This run uses the IHP SG13G2 PDK with a modified .lib file. The gates' delay, capacitance and power values were changed, so the results differ from those of the original IHP SG13G2. The other PDK files (.lef, .gds, wire RC) are unchanged.

### src/rtl/fifo_arb_pkg.sv
// Shared types and the round-robin search used by the FIFO write-port arbiter.
// Supports up to MAX_REQ requesters; the search is done on a zero-extended request vector.
package fifo_arb_pkg;

    localparam int MAX_REQ   = 8;
    localparam int MAX_IDX_W = 3;

    typedef enum logic {
        IDLE = 1'b0,
        OWN  = 1'b1
    } arb_state_t;

    typedef struct packed {
        logic                 found;
        logic [MAX_IDX_W-1:0] idx;
    } rr_pick_t;

    function automatic bit idx_width_ok(input int num_req, input int idx_width);
        return (num_req >= 2) && (num_req <= MAX_REQ) && (idx_width <= MAX_IDX_W)
               && (num_req <= (1 << idx_width));
    endfunction

    // Scans base+1, base+2, ... modulo num_req; the optional exclude index is skipped.
    function automatic rr_pick_t rr_pick(input logic [MAX_REQ-1:0] req, input int num_req,
                                         input int base, input logic excl_en, input int excl);
        rr_pick_t r;
        int       idx;
        r.found = 1'b0;
        r.idx   = '0;
        for (int k = 1; k <= MAX_REQ; k++) begin
            if (k <= num_req) begin
                idx = (base + k) % num_req;
                if (!r.found && req[idx[MAX_IDX_W-1:0]] && !(excl_en && (idx == excl))) begin
                    r.found = 1'b1;
                    r.idx   = idx[MAX_IDX_W-1:0];
                end
            end
        end
        return r;
    endfunction

endpackage

### src/rtl/fifo_wr_arbiter_rr_select.sv
// Combinational round-robin picker: searches from base+1 and can exclude base itself,
// which covers both the idle arbitration and the owner-handover search.
module rr_select
    import fifo_arb_pkg::*;
#(
    parameter int NUM_REQ   = 4,
    parameter int IDX_WIDTH = 2
) (
    input  logic [NUM_REQ-1:0]   req,
    input  logic [IDX_WIDTH-1:0] base,
    input  logic                 excl_en,
    output logic                 found,
    output logic [IDX_WIDTH-1:0] winner
);

    logic [MAX_REQ-1:0] req_ext;
    rr_pick_t           pick;
    logic               pick_unused;

    always_comb begin
        req_ext                = '0;
        req_ext[NUM_REQ-1:0]   = req;
        pick = rr_pick(req_ext, NUM_REQ, int'(base), excl_en, int'(base));
    end

    assign found       = pick.found;
    assign winner      = pick.idx[IDX_WIDTH-1:0];
    assign pick_unused = ^pick.idx;

endmodule

### src/rtl/fifo_wr_arbiter.sv
// Round-robin arbiter sharing one FIFO write port among NUM_REQ requesters.
// Define FIFO_WR_ARB_BURST_LOCK_EN to hold ownership until req_last; otherwise every word ends ownership.
//
// state | meaning
// IDLE  | no owner; pick a winner from rr_last+1, no FIFO write this cycle
// OWN   | owner's words go to the FIFO; handover on the ending word with zero bubble
module fifo_wr_arbiter
    import fifo_arb_pkg::*;
#(
    parameter int NUM_REQ    = 4,
    parameter int DATA_WIDTH = 8,
    parameter int IDX_WIDTH  = 2
) (
    input  logic                            clk,
    input  logic                            clear_n,
    input  logic [NUM_REQ-1:0]              req,
    input  logic [NUM_REQ*DATA_WIDTH-1:0]   req_data,
    input  logic [NUM_REQ-1:0]              req_last,
    output logic [NUM_REQ-1:0]              gnt,
    input  logic                            fifo_full,
    output logic                            fifo_wr,
    output logic [DATA_WIDTH-1:0]           fifo_data_in,
    output logic                            busy,
    output logic [IDX_WIDTH-1:0]            owner
);

    localparam bit CFG_OK = idx_width_ok(NUM_REQ, IDX_WIDTH);
    generate
        if (!CFG_OK) begin : g_cfg_bad
            $error("fifo_wr_arbiter: NUM_REQ must be 2..8 and fit in IDX_WIDTH bits");
        end
    endgenerate

    arb_state_t           state, state_nx;
    logic [IDX_WIDTH-1:0] owner_nx, rr_last, rr_last_nx;
    logic [IDX_WIDTH-1:0] sel_base, sel_winner;
    logic                 sel_found, burst_end;
    logic [DATA_WIDTH-1:0] words [NUM_REQ];

    for (genvar i = 0; i < NUM_REQ; i++) begin : g_words
        assign words[i] = req_data[i*DATA_WIDTH +: DATA_WIDTH];
    end

    // In OWN the search starts after the owner and skips it, so a sole requester falls to IDLE.
    assign sel_base = (state == OWN) ? owner : rr_last;

    rr_select #(
        .NUM_REQ   (NUM_REQ),
        .IDX_WIDTH (IDX_WIDTH)
    ) u_rr_select (
        .req     (req),
        .base    (sel_base),
        .excl_en (state == OWN),
        .found   (sel_found),
        .winner  (sel_winner)
    );

    assign busy = (state == OWN);

`ifdef FIFO_WR_ARB_BURST_LOCK_EN
    assign burst_end = fifo_wr && req_last[owner];
`else
    logic unused_last;
    assign unused_last = ^req_last;
    assign burst_end   = fifo_wr;
`endif

    always_comb begin
        fifo_wr      = 1'b0;
        fifo_data_in = '0;
        gnt          = '0;
        if (state == OWN) begin
            fifo_wr      = req[owner] && !fifo_full;
            fifo_data_in = words[owner];
            if (fifo_wr) begin
                gnt[owner] = 1'b1;
            end
        end
    end

    always_comb begin
        state_nx   = state;
        owner_nx   = owner;
        rr_last_nx = rr_last;
        case (state)
            IDLE: begin
                if (sel_found) begin
                    state_nx = OWN;
                    owner_nx = sel_winner;
                end
            end
            OWN: begin
                if (burst_end) begin
                    rr_last_nx = owner;
                    if (sel_found) begin
                        owner_nx = sel_winner;
                    end else begin
                        state_nx = IDLE;
                    end
                end
            end
            default: state_nx = IDLE;
        endcase
    end

    always_ff @(posedge clk or negedge clear_n) begin
        if (!clear_n) begin
            state   <= IDLE;
            owner   <= '0;
            rr_last <= IDX_WIDTH'(NUM_REQ - 1);
        end else begin
            state   <= state_nx;
            owner   <= owner_nx;
            rr_last <= rr_last_nx;
        end
    end

endmodule
### config.mk
export PLATFORM = ihp-sg13g2
export DESIGN_NAME = fifo_wr_arbiter
export DESIGN_NICKNAME = d
export VERILOG_FILES = /design/src/rtl/fifo_arb_pkg.sv /design/src/rtl/fifo_wr_arbiter_rr_select.sv /design/src/rtl/fifo_wr_arbiter.sv
export SDC_FILE = /design/constraint.sdc
export NUM_CORES = 1
export LEC_CHECK = 0
export ABC_AREA = 1
export BUFFER_PORTS_ARGS = -buffer_cell sg13g2_buf_2
export CAP_MARGIN = 25
export CORE_AREA = 22 22 85 88
export DETAILED_ROUTE_END_ITERATION = 12
export DIE_AREA = 0 0 107 110
export LIB_FILES = /design/modified/sg13g2_stdcell_typ_1p20V_25C.lib
export PLACE_DENSITY = 0.77
export SETUP_SLACK_MARGIN = 0.05
export SLEW_MARGIN = 25
export SYNTH_ARGS = -nofsm -noshare
export SYNTH_HDL_FRONTEND = slang
export SYNTH_SLANG_ARGS = --single-unit
### constraint.sdc
create_clock -name clk -period 1 [get_ports clk]
set_input_delay 0.2 -clock clk [delete_from_list [all_inputs] [get_ports clk]]
set_output_delay 0.2 -clock clk [all_outputs]
set_load 0.05 [all_outputs]
### ihp-sg13g2_excerpts/config.mk
# From ihp-sg13g2/config.mk (excerpt)
# The design's config.mk overrides what is set with ?=.
export DONT_USE_CELLS += \
sg13g2_lgcp_1 \
sg13g2_sighold \
sg13g2_slgcp_1 \
sg13g2_dfrbp_2
export IO_PLACER_V ?= Metal2
export IO_PLACER_H ?= Metal3
export CORE_MARGIN ?= 17.5
export PLACE_DENSITY ?= 0.65
export MIN_ROUTING_LAYER    ?= Metal2
export MAX_ROUTING_LAYER    ?= Metal5
### ihp-sg13g2_excerpts/tech.lef
# From ihp-sg13g2/lef/sg13g2_tech.lef (excerpt)
LAYER Metal2
  TYPE ROUTING ;
  DIRECTION VERTICAL ;
  PITCH 0.48 ;
  WIDTH 0.20 ;
END Metal2
LAYER Metal3
  TYPE ROUTING ;
  DIRECTION HORIZONTAL ;
  PITCH 0.42 ;
  WIDTH 0.20 ;
END Metal3
LAYER Metal4
  TYPE ROUTING ;
  DIRECTION VERTICAL ;
  PITCH 0.48 ;
  WIDTH 0.20 ;
END Metal4
LAYER Metal5
  TYPE ROUTING ;
  DIRECTION HORIZONTAL ;
  PITCH 0.42 ;
  WIDTH 0.20 ;
END Metal5
# From ihp-sg13g2/lef/sg13g2_stdcell.lef (excerpt)
SITE CoreSite
  CLASS CORE ;
  SIZE 0.48 BY 3.78 ;
END CoreSite
### ihp-sg13g2_excerpts/setRC.tcl
# From ihp-sg13g2/setRC.tcl (excerpt)
# kohm/um and pF/um, for estimates until the routed wires are extracted.
set_layer_rc -layer Metal2 -resistance 2.53519E-03 -capacitance 1.69121E-04
set_layer_rc -layer Metal3 -resistance 1.54329E-03 -capacitance 1.82832E-04
set_layer_rc -layer Metal4 -resistance 6.31424E-04 -capacitance 1.66454E-04
set_layer_rc -layer Metal5 -resistance 6.84051E-04 -capacitance 8.57431E-05
set_wire_rc -signal -resistance 2.07259E-03 -capacitance 1.73072E-04
set_wire_rc -clock -resistance 2.48603E-03 -capacitance 1.44812E-04
### ihp-sg13g2_excerpts/modified/cells.lib
/* modified .lib: these are not the original PDK's values */
/* An excerpt, not the whole library; the values are the modified ones that the flow read. It holds,
   for a selection of cell families, the type with the most instances after synthesis of run 1. Some
   cells of the worst setup path after synthesis of run 1 are included. Some of that path's arcs
   have their delay table, with only the index points near the path's slews and loads. The other
   tables are samples, cut to their first index points. Everything else is left out. */
/* /design/modified/sg13g2_stdcell_typ_1p20V_25C.lib (modified) */
library (sg13g2_stdcell_typ_1p20V_25C) {
  delay_model : table_lookup;
  capacitive_load_unit (1,pf);
  leakage_power_unit : "1pW";
  time_unit : "1ns";
  voltage_unit : "1V";
  nom_voltage : 1.2;
  power_lut_template (POWER_7x7ds1) {
    variable_1 : input_transition_time;
    variable_2 : total_output_net_capacitance;
  }
  lu_table_template (TIMING_DELAY_7x7ds1) {
    variable_1 : input_net_transition;
    variable_2 : total_output_net_capacitance;
  }
  power_lut_template (passive_POWER_7x1ds1) {
    variable_1 : input_transition_time;
  }
  cell (sg13g2_a221oi_1) {
    area : 14.5152;
    cell_leakage_power : 124.706;
    pin (Y) {
      direction : "output";
      function : "!((A1*A2)+(B1*B2)+C1)";
      max_capacitance : 0.3;
      timing () {
        related_pin : "A1";
        timing_sense : negative_unate;
        timing_type : combinational;
        cell_rise (TIMING_DELAY_7x7ds1) {
          index_1 ("0.0186, 0.0966");
          index_2 ("0.001, 0.0234");
          values ( \
            "0.096111, 0.276615", \
            "0.121623, 0.30402" \
          );
        }
      }
      internal_power () {
        related_pin : "C1";
        rise_power (POWER_7x7ds1) {
          index_1 ("0.0186, 0.0966");
          index_2 ("0.001, 0.0234, 0.039");
          values ( \
            "0.00280761, 0.00304301, 0.0030438", \
            "0.00269967, 0.00286297, 0.00288903" \
          );
        }
      }
    }
    pin (A1) {
      direction : "input";
      capacitance : 0.00293688;
      rise_capacitance : 0.00291184;
      fall_capacitance : 0.00296193;
    }
    pin (A2) {
      direction : "input";
      capacitance : 0.00297245;
      rise_capacitance : 0.00302025;
      fall_capacitance : 0.00292465;
    }
    pin (B1) {
      direction : "input";
      capacitance : 0.00289528;
      rise_capacitance : 0.00288705;
      fall_capacitance : 0.00290352;
    }
    pin (B2) {
      direction : "input";
      capacitance : 0.00299038;
      rise_capacitance : 0.0030544;
      fall_capacitance : 0.00292638;
    }
    pin (C1) {
      direction : "input";
      capacitance : 0.00282734;
      rise_capacitance : 0.00290404;
      fall_capacitance : 0.00275065;
    }
  }
  cell (sg13g2_buf_4) {
    area : 14.5152;
    cell_leakage_power : 219.28;
    pin (X) {
      direction : "output";
      function : "A";
      max_capacitance : 1.2;
      timing () {
        related_pin : "A";
        timing_sense : positive_unate;
        timing_type : combinational;
        cell_rise (TIMING_DELAY_7x7ds1) {
          index_1 ("0.0186, 0.0966");
          index_2 ("0.001, 0.0936, 0.156");
          values ( \
            "0.0552729, 0.114248, 0.148585", \
            "0.0877984, 0.147696, 0.181855" \
          );
        }
      }
    }
    pin (A) {
      direction : "input";
      capacitance : 0.00373917;
      rise_capacitance : 0.00389779;
      fall_capacitance : 0.00358056;
    }
  }
  cell (sg13g2_dfrbpq_1) {
    area : 48.9888;
    cell_leakage_power : 250.153;
    pin (Q) {
      direction : "output";
      function : "IQ";
      max_capacitance : 0.3;
      timing () {
        related_pin : "CLK";
        timing_sense : non_unate;
        timing_type : rising_edge;
        cell_rise (TIMING_DELAY_7x7ds1) {
          index_1 ("0.0186, 0.0966");
          index_2 ("0.0648, 0.108");
          values ( \
            "0.22225, 0.301147", \
            "0.247266, 0.326216" \
          );
        }
      }
    }
    pin (CLK) {
      direction : "input";
      capacitance : 0.00329592;
      rise_capacitance : 0.00353353;
      fall_capacitance : 0.00301871;
      internal_power () {
        rise_power (passive_POWER_7x1ds1) {
          index_1 ("0.0186, 0.0966, 0.174");
          values ( \
            "0.0145818, 0.0140719, 0.0141067" \
          );
        }
      }
    }
    pin (D) {
      direction : "input";
      capacitance : 0.00168935;
      rise_capacitance : 0.00167734;
      fall_capacitance : 0.00170137;
    }
    pin (RESET_B) {
      direction : "input";
      capacitance : 0.00605313;
      rise_capacitance : 0.00606494;
      fall_capacitance : 0.00604327;
    }
    ff (IQ,IQN) {
      clear : "RESET_B'";
      clocked_on : "CLK";
      next_state : "D";
    }
  }
  cell (sg13g2_inv_1) {
    area : 5.4432;
    cell_leakage_power : 38.432;
    pin (Y) {
      direction : "output";
      function : "!(A)";
      max_capacitance : 0.3;
    }
    pin (A) {
      direction : "input";
      capacitance : 0.00358431;
      rise_capacitance : 0.003649;
      fall_capacitance : 0.00351964;
    }
  }
  cell (sg13g2_inv_2) {
    area : 7.2576;
    pin (Y) {
      direction : "output";
      function : "!(A)";
      max_capacitance : 0.6;
      timing () {
        related_pin : "A";
        timing_sense : negative_unate;
        timing_type : combinational;
        cell_rise (TIMING_DELAY_7x7ds1) {
          index_1 ("0.0186, 0.0966");
          index_2 ("0.001, 0.0468, 0.078");
          values ( \
            "0.015736, 0.0741858, 0.112243", \
            "0.0296239, 0.11151, 0.151093" \
          );
        }
      }
    }
    pin (A) {
      direction : "input";
      capacitance : 0.0070936;
      rise_capacitance : 0.0072205;
      fall_capacitance : 0.00696669;
    }
  }
  cell (sg13g2_nand2_1) {
    area : 7.2576;
    cell_leakage_power : 34.1232;
    pin (Y) {
      direction : "output";
      function : "!(A*B)";
      max_capacitance : 0.3;
      timing () {
        related_pin : "A";
        timing_sense : negative_unate;
        timing_type : combinational;
        cell_fall (TIMING_DELAY_7x7ds1) {
          index_1 ("0.0186, 0.0966, 0.174, 0.3294");
          index_2 ("0.001, 0.0234");
          values ( \
            "0.019597, 0.0806923", \
            "0.0344053, 0.107639", \
            "0.0427523, 0.130779", \
            "0.0541671, 0.167151" \
          );
        }
      }
      internal_power () {
        related_pin : "B";
        rise_power (POWER_7x7ds1) {
          index_1 ("0.0186, 0.0966");
          index_2 ("0.001, 0.0234");
          values ( \
            "0.00130434, 0.001403", \
            "0.00120234, 0.00131197" \
          );
        }
      }
    }
    pin (A) {
      direction : "input";
      capacitance : 0.00317452;
      rise_capacitance : 0.0032204;
      fall_capacitance : 0.00312864;
    }
    pin (B) {
      direction : "input";
      capacitance : 0.00327593;
      rise_capacitance : 0.00340563;
      fall_capacitance : 0.00314622;
    }
  }
  cell (sg13g2_nand2_2) {
    area : 10.8864;
    pin (Y) {
      direction : "output";
      function : "!(A*B)";
      max_capacitance : 0.6;
      timing () {
        related_pin : "A";
        timing_sense : negative_unate;
        timing_type : combinational;
        cell_fall (TIMING_DELAY_7x7ds1) {
          index_1 ("0.0186, 0.0966, 0.174");
          index_2 ("0.001, 0.0468");
          values ( \
            "0.0180433, 0.0835165", \
            "0.0316317, 0.110425", \
            "0.0392986, 0.133798" \
          );
        }
      }
    }
    pin (A) {
      direction : "input";
      capacitance : 0.00615078;
      rise_capacitance : 0.00625264;
      fall_capacitance : 0.00604893;
    }
    pin (B) {
      direction : "input";
      capacitance : 0.00628444;
      rise_capacitance : 0.00654754;
      fall_capacitance : 0.00602135;
    }
  }
  cell (sg13g2_nand4_1) {
    area : 10.8864;
    pin (Y) {
      direction : "output";
      function : "!(A*B*C*D)";
      max_capacitance : 0.3;
      timing () {
        related_pin : "D";
        timing_sense : negative_unate;
        timing_type : combinational;
        cell_rise (TIMING_DELAY_7x7ds1) {
          index_1 ("0.0186, 0.0966");
          index_2 ("0.001, 0.0234, 0.039");
          values ( \
            "0.0222149, 0.0650754, 0.0937813", \
            "0.043926, 0.0935721, 0.122565" \
          );
        }
      }
    }
    pin (A) {
      direction : "input";
      capacitance : 0.00315813;
      rise_capacitance : 0.00319272;
      fall_capacitance : 0.00312354;
    }
    pin (B) {
      direction : "input";
      capacitance : 0.00331137;
      rise_capacitance : 0.00341768;
      fall_capacitance : 0.00320506;
    }
    pin (C) {
      direction : "input";
      capacitance : 0.00333198;
      rise_capacitance : 0.00345226;
      fall_capacitance : 0.00321169;
    }
    pin (D) {
      direction : "input";
      capacitance : 0.00329927;
      rise_capacitance : 0.0034334;
      fall_capacitance : 0.00316516;
    }
  }
  cell (sg13g2_nor2_1) {
    area : 7.2576;
    cell_leakage_power : 65.5096;
    pin (Y) {
      direction : "output";
      function : "!(A+B)";
      max_capacitance : 0.3;
    }
    pin (A) {
      direction : "input";
      capacitance : 0.00364882;
      rise_capacitance : 0.00361462;
      fall_capacitance : 0.00368302;
    }
    pin (B) {
      direction : "input";
      capacitance : 0.00350287;
      rise_capacitance : 0.00359132;
      fall_capacitance : 0.00341441;
    }
  }
  cell (sg13g2_nor2b_1) {
    area : 9.072;
    pin (Y) {
      direction : "output";
      function : "!(A+!B_N)";
      max_capacitance : 0.3;
      timing () {
        related_pin : "A";
        timing_sense : negative_unate;
        timing_type : combinational;
        cell_rise (TIMING_DELAY_7x7ds1) {
          index_1 ("0.0186, 0.0966, 0.174");
          index_2 ("0.039, 0.0648");
          values ( \
            "0.204022, 0.32122", \
            "0.231978, 0.349621", \
            "0.259522, 0.376833" \
          );
        }
      }
    }
    pin (A) {
      direction : "input";
      capacitance : 0.00350818;
      rise_capacitance : 0.00359686;
      fall_capacitance : 0.0034195;
    }
    pin (B_N) {
      direction : "input";
      capacitance : 0.00271912;
      rise_capacitance : 0.00275536;
      fall_capacitance : 0.00268289;
    }
  }
  cell (sg13g2_o21ai_1) {
    area : 9.072;
    cell_leakage_power : 62.0536;
    pin (Y) {
      direction : "output";
      function : "!((A1+A2)*B1)";
      max_capacitance : 0.3;
      timing () {
        related_pin : "A1";
        timing_sense : negative_unate;
        timing_type : combinational;
        cell_rise (TIMING_DELAY_7x7ds1) {
          index_1 ("0.0186, 0.0966, 0.174");
          index_2 ("0.001, 0.0234");
          values ( \
            "0.0534732, 0.178902", \
            "0.0762786, 0.204826", \
            "0.0911072, 0.227012" \
          );
        }
      }
    }
    pin (A1) {
      direction : "input";
      capacitance : 0.00451788;
      rise_capacitance : 0.004642;
      fall_capacitance : 0.00439375;
    }
    pin (A2) {
      direction : "input";
      capacitance : 0.0044764;
      rise_capacitance : 0.0047269;
      fall_capacitance : 0.0042259;
    }
    pin (B1) {
      direction : "input";
      capacitance : 0.0043009;
      rise_capacitance : 0.00442149;
      fall_capacitance : 0.00418032;
    }
  }
  cell (sg13g2_or2_2) {
    area : 10.8864;
    cell_leakage_power : 87.4219;
    pin (X) {
      direction : "output";
      function : "(A+B)";
      max_capacitance : 0.6;
      timing () {
        related_pin : "A";
        timing_sense : positive_unate;
        timing_type : combinational;
        cell_rise (TIMING_DELAY_7x7ds1) {
          index_1 ("0.0186, 0.0966, 0.174");
          index_2 ("0.001, 0.0468");
          values ( \
            "0.0392807, 0.0815303", \
            "0.063792, 0.106495", \
            "0.0805362, 0.124504" \
          );
        }
      }
    }
    pin (A) {
      direction : "input";
      capacitance : 0.00260346;
      rise_capacitance : 0.00259103;
      fall_capacitance : 0.00261589;
    }
    pin (B) {
      direction : "input";
      capacitance : 0.00242065;
      rise_capacitance : 0.00247619;
      fall_capacitance : 0.00236509;
    }
  }
  cell (sg13g2_xnor2_1) {
    area : 14.5152;
    cell_leakage_power : 77.9068;
    pin (Y) {
      direction : "output";
      function : "!(A^B)";
      max_capacitance : 0.3;
      timing () {
        related_pin : "A";
        timing_sense : non_unate;
        timing_type : combinational;
        cell_rise (TIMING_DELAY_7x7ds1) {
          index_1 ("0.0186, 0.0966, 0.174");
          index_2 ("0.001, 0.0234");
          values ( \
            "0.041885, 0.14354", \
            "0.0630921, 0.168309", \
            "0.0762663, 0.189703" \
          );
        }
      }
    }
    pin (A) {
      direction : "input";
      capacitance : 0.0069148;
      rise_capacitance : 0.00695563;
      fall_capacitance : 0.00687398;
    }
    pin (B) {
      direction : "input";
      capacitance : 0.00625862;
      rise_capacitance : 0.00628482;
      fall_capacitance : 0.00623242;
    }
  }
}
The following results are with the modified .lib, not the original.
The excerpt's cells in the synthesized netlist of run 1
Cells by type: nand2_1 (count 46, total area 333.8 µm²); inv_1 (count 16, total area 87.1 µm²); nor2_1 (count 12, total area 87.1 µm²); o21ai_1 (count 10, total area 90.7 µm²); nand2_2 (count 9, total area 98.0 µm²); a221oi_1 (count 8, total area 116.1 µm²); dfrbpq_1 (count 5, total area 244.9 µm²); inv_2 (count 4, total area 29.0 µm²); buf_4 (count 1, total area 14.5 µm²); xnor2_1 (count 1, total area 14.5 µm²); nand4_1 (count 1, total area 10.9 µm²); or2_2 (count 1, total area 10.9 µm²); nor2b_1 (count 1, total area 9.1 µm²); other types (6) (count 24, total area 230.4 µm²); total (count 139, total area 1377.1 µm²).

Slew, load and delay along the worst setup path after synthesis of run 1
Ideal clock, no wire load.

Path kind: register to output. Clock arrival at the launching flip-flop: 0.0000 ns.

Arc by arc: dfrbpq_1 (pins CLK->Q, transitions rise->rise, input slew 0.0000 ns, fanout 8, load capacitance 0.0803 pF, arc delay 0.2446 ns, arrival at the output 0.2446 ns); nand2_1 (pins A->Y, transitions rise->fall, input slew 0.2187 ns, fanout 2, load capacitance 0.0106 pF, arc delay 0.0870 ns, arrival at the output 0.3317 ns); inv_2 (pins A->Y, transitions fall->rise, input slew 0.0679 ns, fanout 9, load capacitance 0.0277 pF, arc delay 0.0672 ns, arrival at the output 0.3989 ns); nand2_1 (pins A->Y, transitions rise->fall, input slew 0.0614 ns, fanout 1, load capacitance 0.0032 pF, arc delay 0.0343 ns, arrival at the output 0.4332 ns); nand4_1 (pins D->Y, transitions fall->rise, input slew 0.0251 ns, fanout 1, load capacitance 0.0062 pF, arc delay 0.0342 ns, arrival at the output 0.4674 ns); nand2_2 (pins A->Y, transitions rise->fall, input slew 0.0332 ns, fanout 10, load capacitance 0.0350 pF, arc delay 0.0711 ns, arrival at the output 0.5384 ns); nor2b_1 (pins A->Y, transitions fall->rise, input slew 0.0747 ns, fanout 1, load capacitance 0.0500 pF, arc delay 0.2742 ns, arrival at the output 0.8126 ns).

Arrival: 0.8126 ns. Data required time: 0.8000 ns. Slack: -0.0126 ns.

The following results are with the modified .lib, not the original.
==> results.py, run 1 <==
metrics = {
    "run_status": {
        "status": "completed",
    },
    "grt": {
        "metal2_usage_pct": 15.7,
        "grt_overflow": 0,
        "use_metal3_pct": 6.53,
        "top_usage_layer": "Metal2",
        "grt_start_max_net_pins": 9,
        "grt_pass1_vias": 1022,
        "grt_use_total_pct": 5.29,
        "grt_pass1_wl_mm": 6.65,
        "grt_use_metal4_pct": 0,
        "antenna_found_initial": 0,
    },
    "die": {
        "dieArea_sq_um": 11800,
        "start_util_pct": 34.1,
        "n_tap_cell": 0,
        "boundaryPins": 59,
        "fp.dieH_um": 110,
        "core.rowCount": 17,
        "core_region_area_sq_um": 4040,
        "die_w_um": 107,
    },
    "setup_path": {
        "required_ns": 0.80,
        "reg2reg_slack_ns": 0.17,
        "slowest_stage": "dfrbpq_2",
        "reg2reg_depth": 12,
        "start_kind": "flip-flop",
        "path_cells": "nand2b_2, buf_8, o21ai_1, a221oi_1, nor2_1, buf_8",
        "crit_top_cell": "buf_8",
        "crit_arrival_ns": 0.73,
        "crit_family": "simple AND/OR/NAND/NOR gates",
        "critical_path_class": "flip-flop to primary output",
        "worst_setup_path_end_kind": "primary output",
        "worstPathMaxFanout": 8,
        "critPathMaxStageDelay_ns": 0.14,
        "regToRegEndpoint": "owner[0]$_DFFE_PN0P_",
        "reg2reg_from": "busy$_DFF_PN0_",
        "crit_buf_inv": 2,
    },
    "worst_hold_path": {
        "worstHoldPathType": "flip-flop to flip-flop",
        "worstHoldStart": "rr_last[0]$_DFFE_PN1P_",
        "whs_path_depth": 2,
        "hold_path_end": "rr_last[0]$_DFFE_PN1P_",
    },
    "detailed_routing": {
        "viasPerCell": 5.13,
        "first_iter_violations": 49,
        "vias": 1066,
        "drt-pass1-iter-count": 4,
        "routed_wl_mm": 4.49,
        "wire_per_inst_um": 21.6,
        "drc": 0,
        "drtAntennaViolNets": 0,
    },
    "timing": {
        "clock.fmax_ghz": 1.07,
        "fanout_violations": 0,
        "period_share_pct": 93.4,
        "max-slew-margin-rel_pct": 94.2,
        "fin_skew_ns": 0.000134,
        "hold_viol_final": 0,
        "finalMaxSlewViolations": 0,
        "tightestPinTransition_ns": 0.145,
        "rsz0062_at_grt": "true",
        "period_needed_ns": 0.934,
        "setup_violations": 0,
    },
    "cts": {
        "cts_buffers": 3,
        "insertion_delay_ns": 0.11,
        "clock_path_buffers": 2,
        "clock-sinks": 5,
        "root_buffer": "buf_2",
        "cts_tree": "built",
        "clk_pin_slew_ns": 0.03,
        "cts_max_level": 1,
        "cts_hold_buffers": 0,
    },
    "power_and_ir_drop": {
        "power_mw": 3.11,
        "irDropWorstVdd_v": 0.0220,
        "leakage_nw": 73.3,
        "power_density_nw_per_um2": 1480,
    },
    "placed_design": {
        "routabilityCongestion": 0.491,
        "port_buffers": 54,
        "dpl.hpwl_mm": 3.64,
    },
    "finish": {
        "area_growth_pct": 52.7,
        "drive_above_1_share_pct": 39.4,
        "seqCellArea_sq_um": 249,
        "post-route-util_pct": 52.0,
        "nets": 252,
        "fillers": 269,
        "diodes": 0,
        "multi_input_area_sq_um": 987,
    },
    "synthesis": {
        "yosysSeqAreaShare_pct": 17.8,
        "ys_warn_count": 1,
        "synth_cells": 139,
        "syn-cell-area_sq_um": 1380,
        "yosys.cell_types.count": 19,
        "syn_area_per_cell_sq_um": 9.91,
        "syn-num-nets": 182,
        "synth_seq_cells": 5,
    },
    "job": {
        "maxCapViolCount": 0,
    },
}
## worst min-delay path: stages, from the launching register on
cell and delay, ns:
dfrbpq_1 0.12, nand2_1 0.03, o21ai_1 0.03
## logic make-up (layout without fill, tap and decap cells)
group | after synthesis | after routing | synth area share [%]
AO/OA/AOI/OAI | 18 | 18 | 15.0
buffers and inverters | 23 | 92 | 10.9
AND/OR/NAND/NOR | 92 | 92 | 55.2
XOR/XNOR | 1 | 1 | 1.05
flip-flops | 5 | 5 | 17.8
## synth_stat cells
master,n,area (sq um)
nand2b_1,6,54.4
nand2_2,9,98.0
inv_1,16,87.1
buf_4,1,14.5
inv_2,4,29.0
nand2_1,46,334
or2_2,1,10.9
dfrbpq_1,5,245
nand3_1,12,109
buf_2,1,9.07
nor2_2,2,21.8
nor2b_1,1,9.07
inv_4,1,10.9
a221oi_1,8,116
nand4_1,1,10.9
o21ai_1,10,90.7
nand3b_1,2,25.4
nor2_1,12,87.1
xnor2_1,1,14.5
## through the flow
step	hold WS (ns)	area [sq um]	TNS [ns]	instances	worst slack, ns
finish	0.195	2100	0	208	0.0655
detailed placement	0.191	1930	0	200	0.106
global route	0.206	2100	0	208	0.0148
CTS	0.196	2010	0	204	0.0323
floorplan	0.180	1380	-0.0498	139	-0.0126
global placement	0.187	1930	0	200	0.119
## cells in the final DEF (no fill, tap or decap)
cell type and instances:
nand3_1 12, buf_4 13, nor2_1 12, dfrbpq_1 3, a221oi_1 8, nor2_2 2, inv_1 17, nor2b_1 1
nand2b_1 5, xnor2_1 1, or2_2 1, dfrbpq_2 2, nand3b_1 2, buf_8 3, nand2b_2 1, nand2_2 9
inv_2 4, buf_1 8, o21ai_1 10, nand2_1 46, inv_4 1, nand4_1 1, buf_2 46
## how the worst max path moves through the flow
stage	slack (ns)	cells after the start	startpoint	end
5_1_grt	0.01	6	owner[0]$_DFFE_PN0P_	fifo_data_in[2]
4_1_cts	0.03	7	owner[1]$_DFFE_PN0P_	fifo_data_in[3]
6_report	0.07	6	owner[0]$_DFFE_PN0P_	fifo_data_in[1]
2_1_floorplan	-0.01	6	owner[0]$_DFFE_PN0P_	gnt[0]
3_3_place_gp	0.12	6	owner[0]$_DFFE_PN0P_	fifo_data_in[3]
3_5_place_dp	0.11	6	owner[0]$_DFFE_PN0P_	fifo_data_in[3]
## metal layers
layer | routed length (um) | vias to the layer above | share of wire (%)
Metal1 | - | 588 | -
Metal2 | 2820 | 449 | 63
Metal3 | 1470 | 29 | 33
Metal4 | 194 | 0 | 4.3
Metal5 | 0 | - | 0
## what timing repair did
action	in CTS	in global routing
gates cloned	0	0
setup buffers	0	4
endpoints found under the setup margin	13	13
resized for setup	11	10
pin swaps	2	7
## area by class of cell
cell class / instances / share of cell area, %
Timing Repair Buffer: 67 / 33.6
Inverter: 21 / 6.04
Sequential cell: 5 / 11.8
Clock inverter: 1 / 0.259
Clock buffer: 3 / 1.29
Multi-Input combinational cell: 111 / 46.9
## power breakdown
| group | switching, mW | internal (mW) | total, mW |
|---|---|---|---|
| Sequential | 0.0660 | 0.524 | 0.590 |
| Clock | 0.0555 | 0.0716 | 0.127 |
| Combinational | 1.49 | 0.902 | 2.40 |
## sequential cells by signal (all words and copies together), names as in the netlist
name,flops
rr_last,2
owner,2
busy,1
Power figures use the tool's default switching activity.
==> run 2, diff against run 1 <==
--- a/config.mk
+++ b/config.mk
@@ -5,14 +5,14 @@
 export SDC_FILE = /design/constraint.sdc
 export NUM_CORES = 1
 export LEC_CHECK = 0
-export ABC_AREA = 1
+export ABC_AREA = 0
 export BUFFER_PORTS_ARGS = -buffer_cell sg13g2_buf_2
 export CAP_MARGIN = 25
 export CORE_AREA = 22 22 85 88
 export DETAILED_ROUTE_END_ITERATION = 12
 export DIE_AREA = 0 0 107 110
 export LIB_FILES = /design/modified/sg13g2_stdcell_typ_1p20V_25C.lib
-export PLACE_DENSITY = 0.77
+export PLACE_DENSITY = 0.74
 export SETUP_SLACK_MARGIN = 0.05
 export SLEW_MARGIN = 25
 export SYNTH_ARGS = -nofsm -noshare
The following results are with the modified .lib, not the original.
==> run 2 against run 1 <==
Net effect: maximum frequency down 0.59%; area after synthesis down 6.7%; worst hold slack better by 0.051 ns; utilization shrank 3.3 points; design area shrank 6.3%; clock skew increased by 0.0016 ns; critical path depth fell by 1; via count fell by 21%; synthesized cell count shrank 42%; cell count down 29%; combinational power down 19%; largest power group unchanged.
==> results.py, run 2 <==
metrics = {
    "detailed_routing": {
        "wirelength_metal2_mm": 2.54,
        "wire_per_inst_um": 28.1,
        "wl_metal4_um": 210,
        "drc": 0,
        "first_iter_violations": 40,
        "metal3_wirelength_mm": 1.38,
        "routed_wl_mm": 4.13,
        "drt-pass1-iter-count": 4,
        "viasPerCell": 5.71,
        "vias": 840,
        "drtAntennaViolNets": 0,
    },
    "cts": {
        "clock_path_buffers": 2,
        "root_buffer": "buf_2",
        "insertion_delay_ns": 0.11,
        "cts_buffers": 3,
        "cts_hold_buffers": 0,
        "cts_tree": "built",
        "clock-sinks": 5,
        "cts_max_level": 1,
        "clk_pin_slew_ns": 0.03,
    },
    "grt": {
        "grt_pass1_vias": 829,
        "grt_use_total_pct": 4.74,
        "grt_pass1_wl_mm": 5.95,
        "grt_start_max_net_pins": 9,
        "grt_overflow": 0,
        "antenna_found_initial": 0,
    },
    "power_and_ir_drop": {
        "power_mw": 2.68,
        "clkPwrFrac_pct": 4.7,
        "irDropWorstVdd_v": 0.00586,
        "power_frac_seq_pct": 22.7,
        "combinationalPowerShare_pct": 72.6,
        "leakage_nw": 80.6,
        "power.switching_mw": 1.19,
        "cellInternalPower_mw": 1.49,
        "power_density_nw_per_um2": 1360,
        "sw_frac_of_total_pct": 44.4,
    },
    "placed_design": {
        "port_buffers": 54,
        "dp_slack_ns": 0.0564,
        "placedCellCount": 139,
        "routabilityCongestion": 0.548,
        "dpl.hpwl_mm": 3.55,
        "dpl-instance-area_sq_um": 1820,
    },
    "finish": {
        "nets": 191,
        "layout.cells.most_common_list": "buf_2 (57), mux4_1 (10), buf_1 (10), and2_1 (9), inv_1 (6)",
        "finalInstanceArea_sq_um": 1970,
        "final_common_cell": "buf_2",
        "drive_above_1_share_pct": 51.7,
        "area_growth_pct": 53.4,
        "diodes": 0,
        "final_cells": 147,
    },
    "job": {
        "maxCapViolCount": 0,
    },
    "synthesis": {
        "synth_flop_cell": "dfrbpq_1",
        "synth.most_common_cell": "mux4_1",
        "syn-num-nets": 124,
        "synthTopCellsByCount": "mux4_1 (10), and2_1 (9), nor3_1 (7)",
        "synth_seq_cells": 5,
        "synth_top_area_cell": "mux4_1",
        "yosysSeqAreaShare_pct": 19.1,
        "syn-cell-area_sq_um": 1280,
        "syn_area_per_cell_sq_um": 15.9,
        "synth_top_area_share_pct": 29.7,
        "yosys-top-cells-area": "mux4_1 (30%), dfrbpq_1 (19%), and2_1 (6.4%)",
        "yosys.cell_types.count": 27,
        "ys_warn_count": 1,
        "synth_cells": 81,
    },
    "worst_hold_path": {
        "worstHoldPathType": "primary input to asynchronous set/reset pin",
    },
    "timing": {
        "period_share_pct": 94.0,
        "clock.fmax_ghz": 1.06,
        "period_needed_ns": 0.940,
        "tightestPinTransition_ns": 0.158,
        "fin_skew_ns": 0.00170,
        "finalMaxSlewViolations": 0,
        "setup_violations": 0,
        "max-slew-margin-rel_pct": 93.7,
        "hold_viol_final": 0,
        "setup_tns_ns": 0,
        "fanout_violations": 0,
        "rsz0062_at_grt": "true",
        "worst_slack_ns": 0.0600,
    },
    "run_status": {
        "status": "completed",
    },
    "setup_path": {
        "crit_family": "simple AND/OR/NAND/NOR gates",
        "reg2reg_slack_ns": 0.08,
        "regToRegEndpoint": "owner[0]$_DFFE_PN0P_",
        "crit_buf_inv": 1,
        "worstPathMaxFanout": 6,
        "worst_setup_path_end_kind": "primary output",
        "reg2reg_depth": 6,
        "critical_path_class": "flip-flop to primary output",
        "slowest_stage": "dfrbpq_2",
        "path_cells": "mux4_1, nor2b_2, nand2_2, nor3_2, buf_8",
        "critPathMaxStageDelay_ns": 0.14,
        "reg2reg_from": "busy$_DFF_PN0_",
        "start_kind": "flip-flop",
        "crit_arrival_ns": 0.74,
        "required_ns": 0.80,
    },
    "die": {
        "fp.dieH_um": 110,
        "die_w_um": 107,
        "n_tap_cell": 0,
        "boundaryPins": 59,
        "dieArea_sq_um": 11800,
        "core_region_area_sq_um": 4040,
        "start_util_pct": 31.8,
        "core.rowCount": 17,
    },
}
## run 2: final cells by class
cell class / count / area (sq um)
Clock buffer: 3 / 27.2
Clock inverter: 1 / 5.44
Fill cell: 249 / 2070
Inverter: 6 / 34.5
Multi-Input combinational cell: 62 / 958
Sequential cell: 5 / 250
Timing Repair Buffer: 70 / 695
## run 2: worst max path at each step
| stage | startpoint | end | slack [ns] | depth (start not counted) |
|---|---|---|---|---|
| 6_report | owner[0]$_DFFE_PN0P_ | gnt[0] | 0.06 | 5 |
| 5_1_grt | owner[0]$_DFFE_PN0P_ | gnt[0] | 0.005 | 5 |
| 2_1_floorplan | owner[0]$_DFFE_PN0P_ | gnt[0] | 0.02 | 5 |
| 3_5_place_dp | req[2] | gnt[0] | 0.06 | 6 |
| 3_3_place_gp | req[2] | gnt[0] | 0.07 | 6 |
| 4_1_cts | owner[0]$_DFFE_PN0P_ | gnt[1] | 0.04 | 5 |
## run 2: logic make-up (layout without fill, tap and decap cells)
kind of cell,Yosys count,after routing,synth area share [%]
AO/OA/AOI/OAI,14,14,11.7
XOR/XNOR,1,1,1.13
buffers and inverters,14,80,9.18
flip-flops,5,5,19.1
multiplexers,13,13,33.9
AND/OR/NAND/NOR,34,34,25.0
## run 2: per-stage QoR
stage	util (%)	hold WS, ns
after floorplan	-	0.207
after global placement	45.0	0.246
after detailed placement	45.0	0.254
after CTS	47.3	0.243
after global routing	48.8	0.241
final	48.8	0.246
## run 2: power groups by stage
stage | clock network [mW] | registers, mW | logic, mW
finish | 0.126 | 0.608 | 1.95
global route | 0.140 | 0.620 | 2.05
detailed placement | 0 | 0.635 | 1.79
CTS | 0.129 | 0.610 | 1.89
global placement | 0 | 0.632 | 1.75
floorplan | 0 | 0.640 | 1.41
## run 2: per-layer routing
layer,part of all wire [%],track usage [%],up-vias
Metal1,-,-,444
Metal2,62,14.1,363
Metal3,33,5.86,33
Metal4,5.1,0,0
Metal5,0,0,-
## run 2: worst reg2reg max path: stages, from the launching register on
cell      delay (ns)
dfrbpq_2        0.15
nand2b_2        0.11
a221oi_1        0.18
a22oi_1         0.12
a22oi_1         0.12
or2_2           0.07
mux2_1          0.09
## run 2: timing repair
item	CTS	global route
pin swaps	3	1
setup buffers	1	3
endpoints found under the setup margin	10	10
gates resized for setup	10	8
==> run 3, diff against run 2 <==
--- a/config.mk
+++ b/config.mk
@@ -9,10 +9,10 @@
 export BUFFER_PORTS_ARGS = -buffer_cell sg13g2_buf_2
 export CAP_MARGIN = 25
 export CORE_AREA = 22 22 85 88
+export CTS_CLUSTER_DIAMETER = 40
 export DETAILED_ROUTE_END_ITERATION = 12
 export DIE_AREA = 0 0 107 110
 export LIB_FILES = /design/modified/sg13g2_stdcell_typ_1p20V_25C.lib
-export PLACE_DENSITY = 0.74
 export SETUP_SLACK_MARGIN = 0.05
 export SLEW_MARGIN = 25
 export SYNTH_ARGS = -nofsm -noshare
The following results are with the modified .lib, not the original.
==> run 3 against run 2 <==
Net effect: clock skew decreased by 0.0011 ns; design area increased by 3.3%; register-to-register slack about the same; via count increased by 2.3%; first-iteration DRC count increased by 18%; maximum frequency decreased by 1.5%; sequential share of layout area decreased by 0.50 points; highest routed layer unchanged; worst hold slack about the same; critical path depth unchanged; non-clock buffer count increased by 5; global-route usage increased by 0.14 points; setup slack got worse by 0.014 ns.
==> results.py, run 3 (same netlist as run 2, synthesis figures left out) <==
metrics = {
    "grt": {
        "grt_start_max_net_pins": 9,
        "grt_pass1_wl_mm": 6.10,
        "grt_pass1_vias": 849,
        "grt_use_total_pct": 4.89,
        "grt_overflow": 0,
        "antenna_found_initial": 0,
    },
    "timing": {
        "setup_violations": 0,
        "finalMaxSlewViolations": 0,
        "tightestPinTransition_ns": 0.152,
        "period_needed_ns": 0.954,
        "setup_tns_ns": 0,
        "fin_skew_ns": 0.000565,
        "hold_viol_final": 0,
        "rsz0062_at_grt": "true",
        "clock.fmax_ghz": 1.05,
        "fanout_violations": 0,
        "max-slew-margin-rel_pct": 94.0,
        "hold_ws_ns": 0.246,
        "period_share_pct": 95.4,
    },
    "placed_design": {
        "placedCellCount": 140,
        "routabilityCongestion": 0.518,
        "dpl-instance-area_sq_um": 1830,
        "port_buffers": 54,
        "dpl.hpwl_mm": 3.55,
    },
    "detailed_routing": {
        "drtAntennaViolNets": 0,
        "wirelength_metal2_mm": 2.61,
        "wl_metal4_um": 80,
        "vias": 859,
        "viasPerCell": 5.65,
        "wire_per_inst_um": 27.5,
        "routed_wl_mm": 4.18,
        "metal3_wirelength_mm": 1.49,
        "first_iter_violations": 47,
        "drt-pass1-iter-count": 4,
        "drc": 0,
    },
    "worst_hold_path": {
        "worstHoldPathType": "primary input to asynchronous set/reset pin",
    },
    "setup_path": {
        "worstPathMaxFanout": 6,
        "worst_setup_path_end_kind": "primary output",
        "critical_path_class": "flip-flop to primary output",
        "start_kind": "flip-flop",
        "reg2reg_depth": 7,
        "required_ns": 0.80,
        "crit_arrival_ns": 0.75,
    },
    "finish": {
        "layout.cells.most_common_list": "buf_2 (48), buf_1 (18), mux4_1 (10), and2_1 (9)",
        "area_growth_pct": 58.5,
        "drive_above_1_share_pct": 47.4,
        "final_cells": 152,
        "nets": 196,
        "final_common_cell": "buf_2",
        "finalInstanceArea_sq_um": 2040,
        "diodes": 0,
    },
    "die": {
        "die_w_um": 107,
        "fp.dieH_um": 110,
        "dieArea_sq_um": 11800,
        "core_region_area_sq_um": 4040,
        "core.rowCount": 17,
        "n_tap_cell": 0,
        "boundaryPins": 59,
        "start_util_pct": 31.8,
    },
    "power_and_ir_drop": {
        "leakage_nw": 78.8,
        "sw_frac_of_total_pct": 43.5,
        "power_density_nw_per_um2": 1380,
        "power_frac_seq_pct": 21.6,
        "power_mw": 2.80,
        "clkPwrFrac_pct": 4.7,
        "cellInternalPower_mw": 1.58,
        "power.switching_mw": 1.22,
        "irDropWorstVdd_v": 0.00510,
        "combinationalPowerShare_pct": 73.6,
    },
    "job": {
        "maxCapViolCount": 0,
    },
    "cts": {
        "insertion_delay_ns": 0.11,
        "cts_buffers": 3,
        "cts_hold_buffers": 0,
        "clock-sinks": 5,
        "cts_max_level": 1,
        "root_buffer": "buf_2",
        "clk_pin_slew_ns": 0.03,
        "cts_tree": "built",
        "clock_path_buffers": 2,
    },
    "run_status": {
        "status": "completed",
    },
}
run 3: power by group through the flow:
| stage | clock (mW) | combinational [mW] | sequential (mW) |
|---|---|---|---|
| after floorplan | 0 | 1.41 | 0.640 |
| after global placement | 0 | 1.79 | 0.616 |
| after global routing | 0.144 | 2.17 | 0.618 |
| final | 0.133 | 2.06 | 0.606 |
| after detailed placement | 0 | 1.82 | 0.619 |
| after CTS | 0.135 | 1.91 | 0.613 |
run 3: worst paths after layout:
kind	start	to	slack, ns
worst max-delay path	owner[0]$_DFFE_PN0P_	gnt[3]	0.05
worst min-delay path	clear_n	owner[0]$_DFFE_PN0P_	0.25
worst max register to register	busy$_DFF_PN0_	owner[0]$_DFFE_PN0P_	0.09
worst min register to register	rr_last[0]$_DFFE_PN1P_	rr_last[0]$_DFFE_PN1P_	0.25
max in group asynchronous	clear_n	rr_last[1]$_DFFE_PN1P_	0.74
min in group clk	rr_last[0]$_DFFE_PN1P_	rr_last[0]$_DFFE_PN1P_	0.25
run 3: metal layers:
metal	track usage, %	vias to the layer above	share of wire (%)
Metal5	0	-	0
Metal4	0	0	1.9
Metal3	6.31	18	36
Metal2	14.1	385	62
Metal1	-	456	-
run 3: repair_timing:
| item | 4_1_cts | 5_1_grt |
|---|---|---|
| setup buffers | 3 | 5 |
| pin swaps | 3 | 4 |
| gates resized for setup | 10 | 9 |
| setup endpoints to repair | 10 | 10 |
run 3: layout make-up:
cell class | count | area [sq um]
Sequential cell | 5 | 249
Clock buffer | 3 | 27.2
Inverter | 6 | 32.7
Fill cell | 249 | 2000
Clock inverter | 1 | 5.44
Multi-Input combinational cell | 62 | 963
Timing Repair Buffer | 75 | 758
run 3: critical path, stage by stage, from the launching register on:
cell and delay (ns):
dfrbpq_2 0.14, mux4_1 0.13, nor2b_2 0.08, nand2_2 0.08, nor3_2 0.11, buf_8 0.09
run 3: stage by stage:
| step | setup slack [ns] | utilization, % |
|---|---|---|
| finish | 0.0457 | 50.4 |
| global route | -0.0119 | 50.4 |
| CTS | 0.0356 | 48.2 |
| detailed placement | 0.0634 | 45.2 |
| global placement | 0.0711 | 45.2 |
| floorplan | 0.0223 | - |
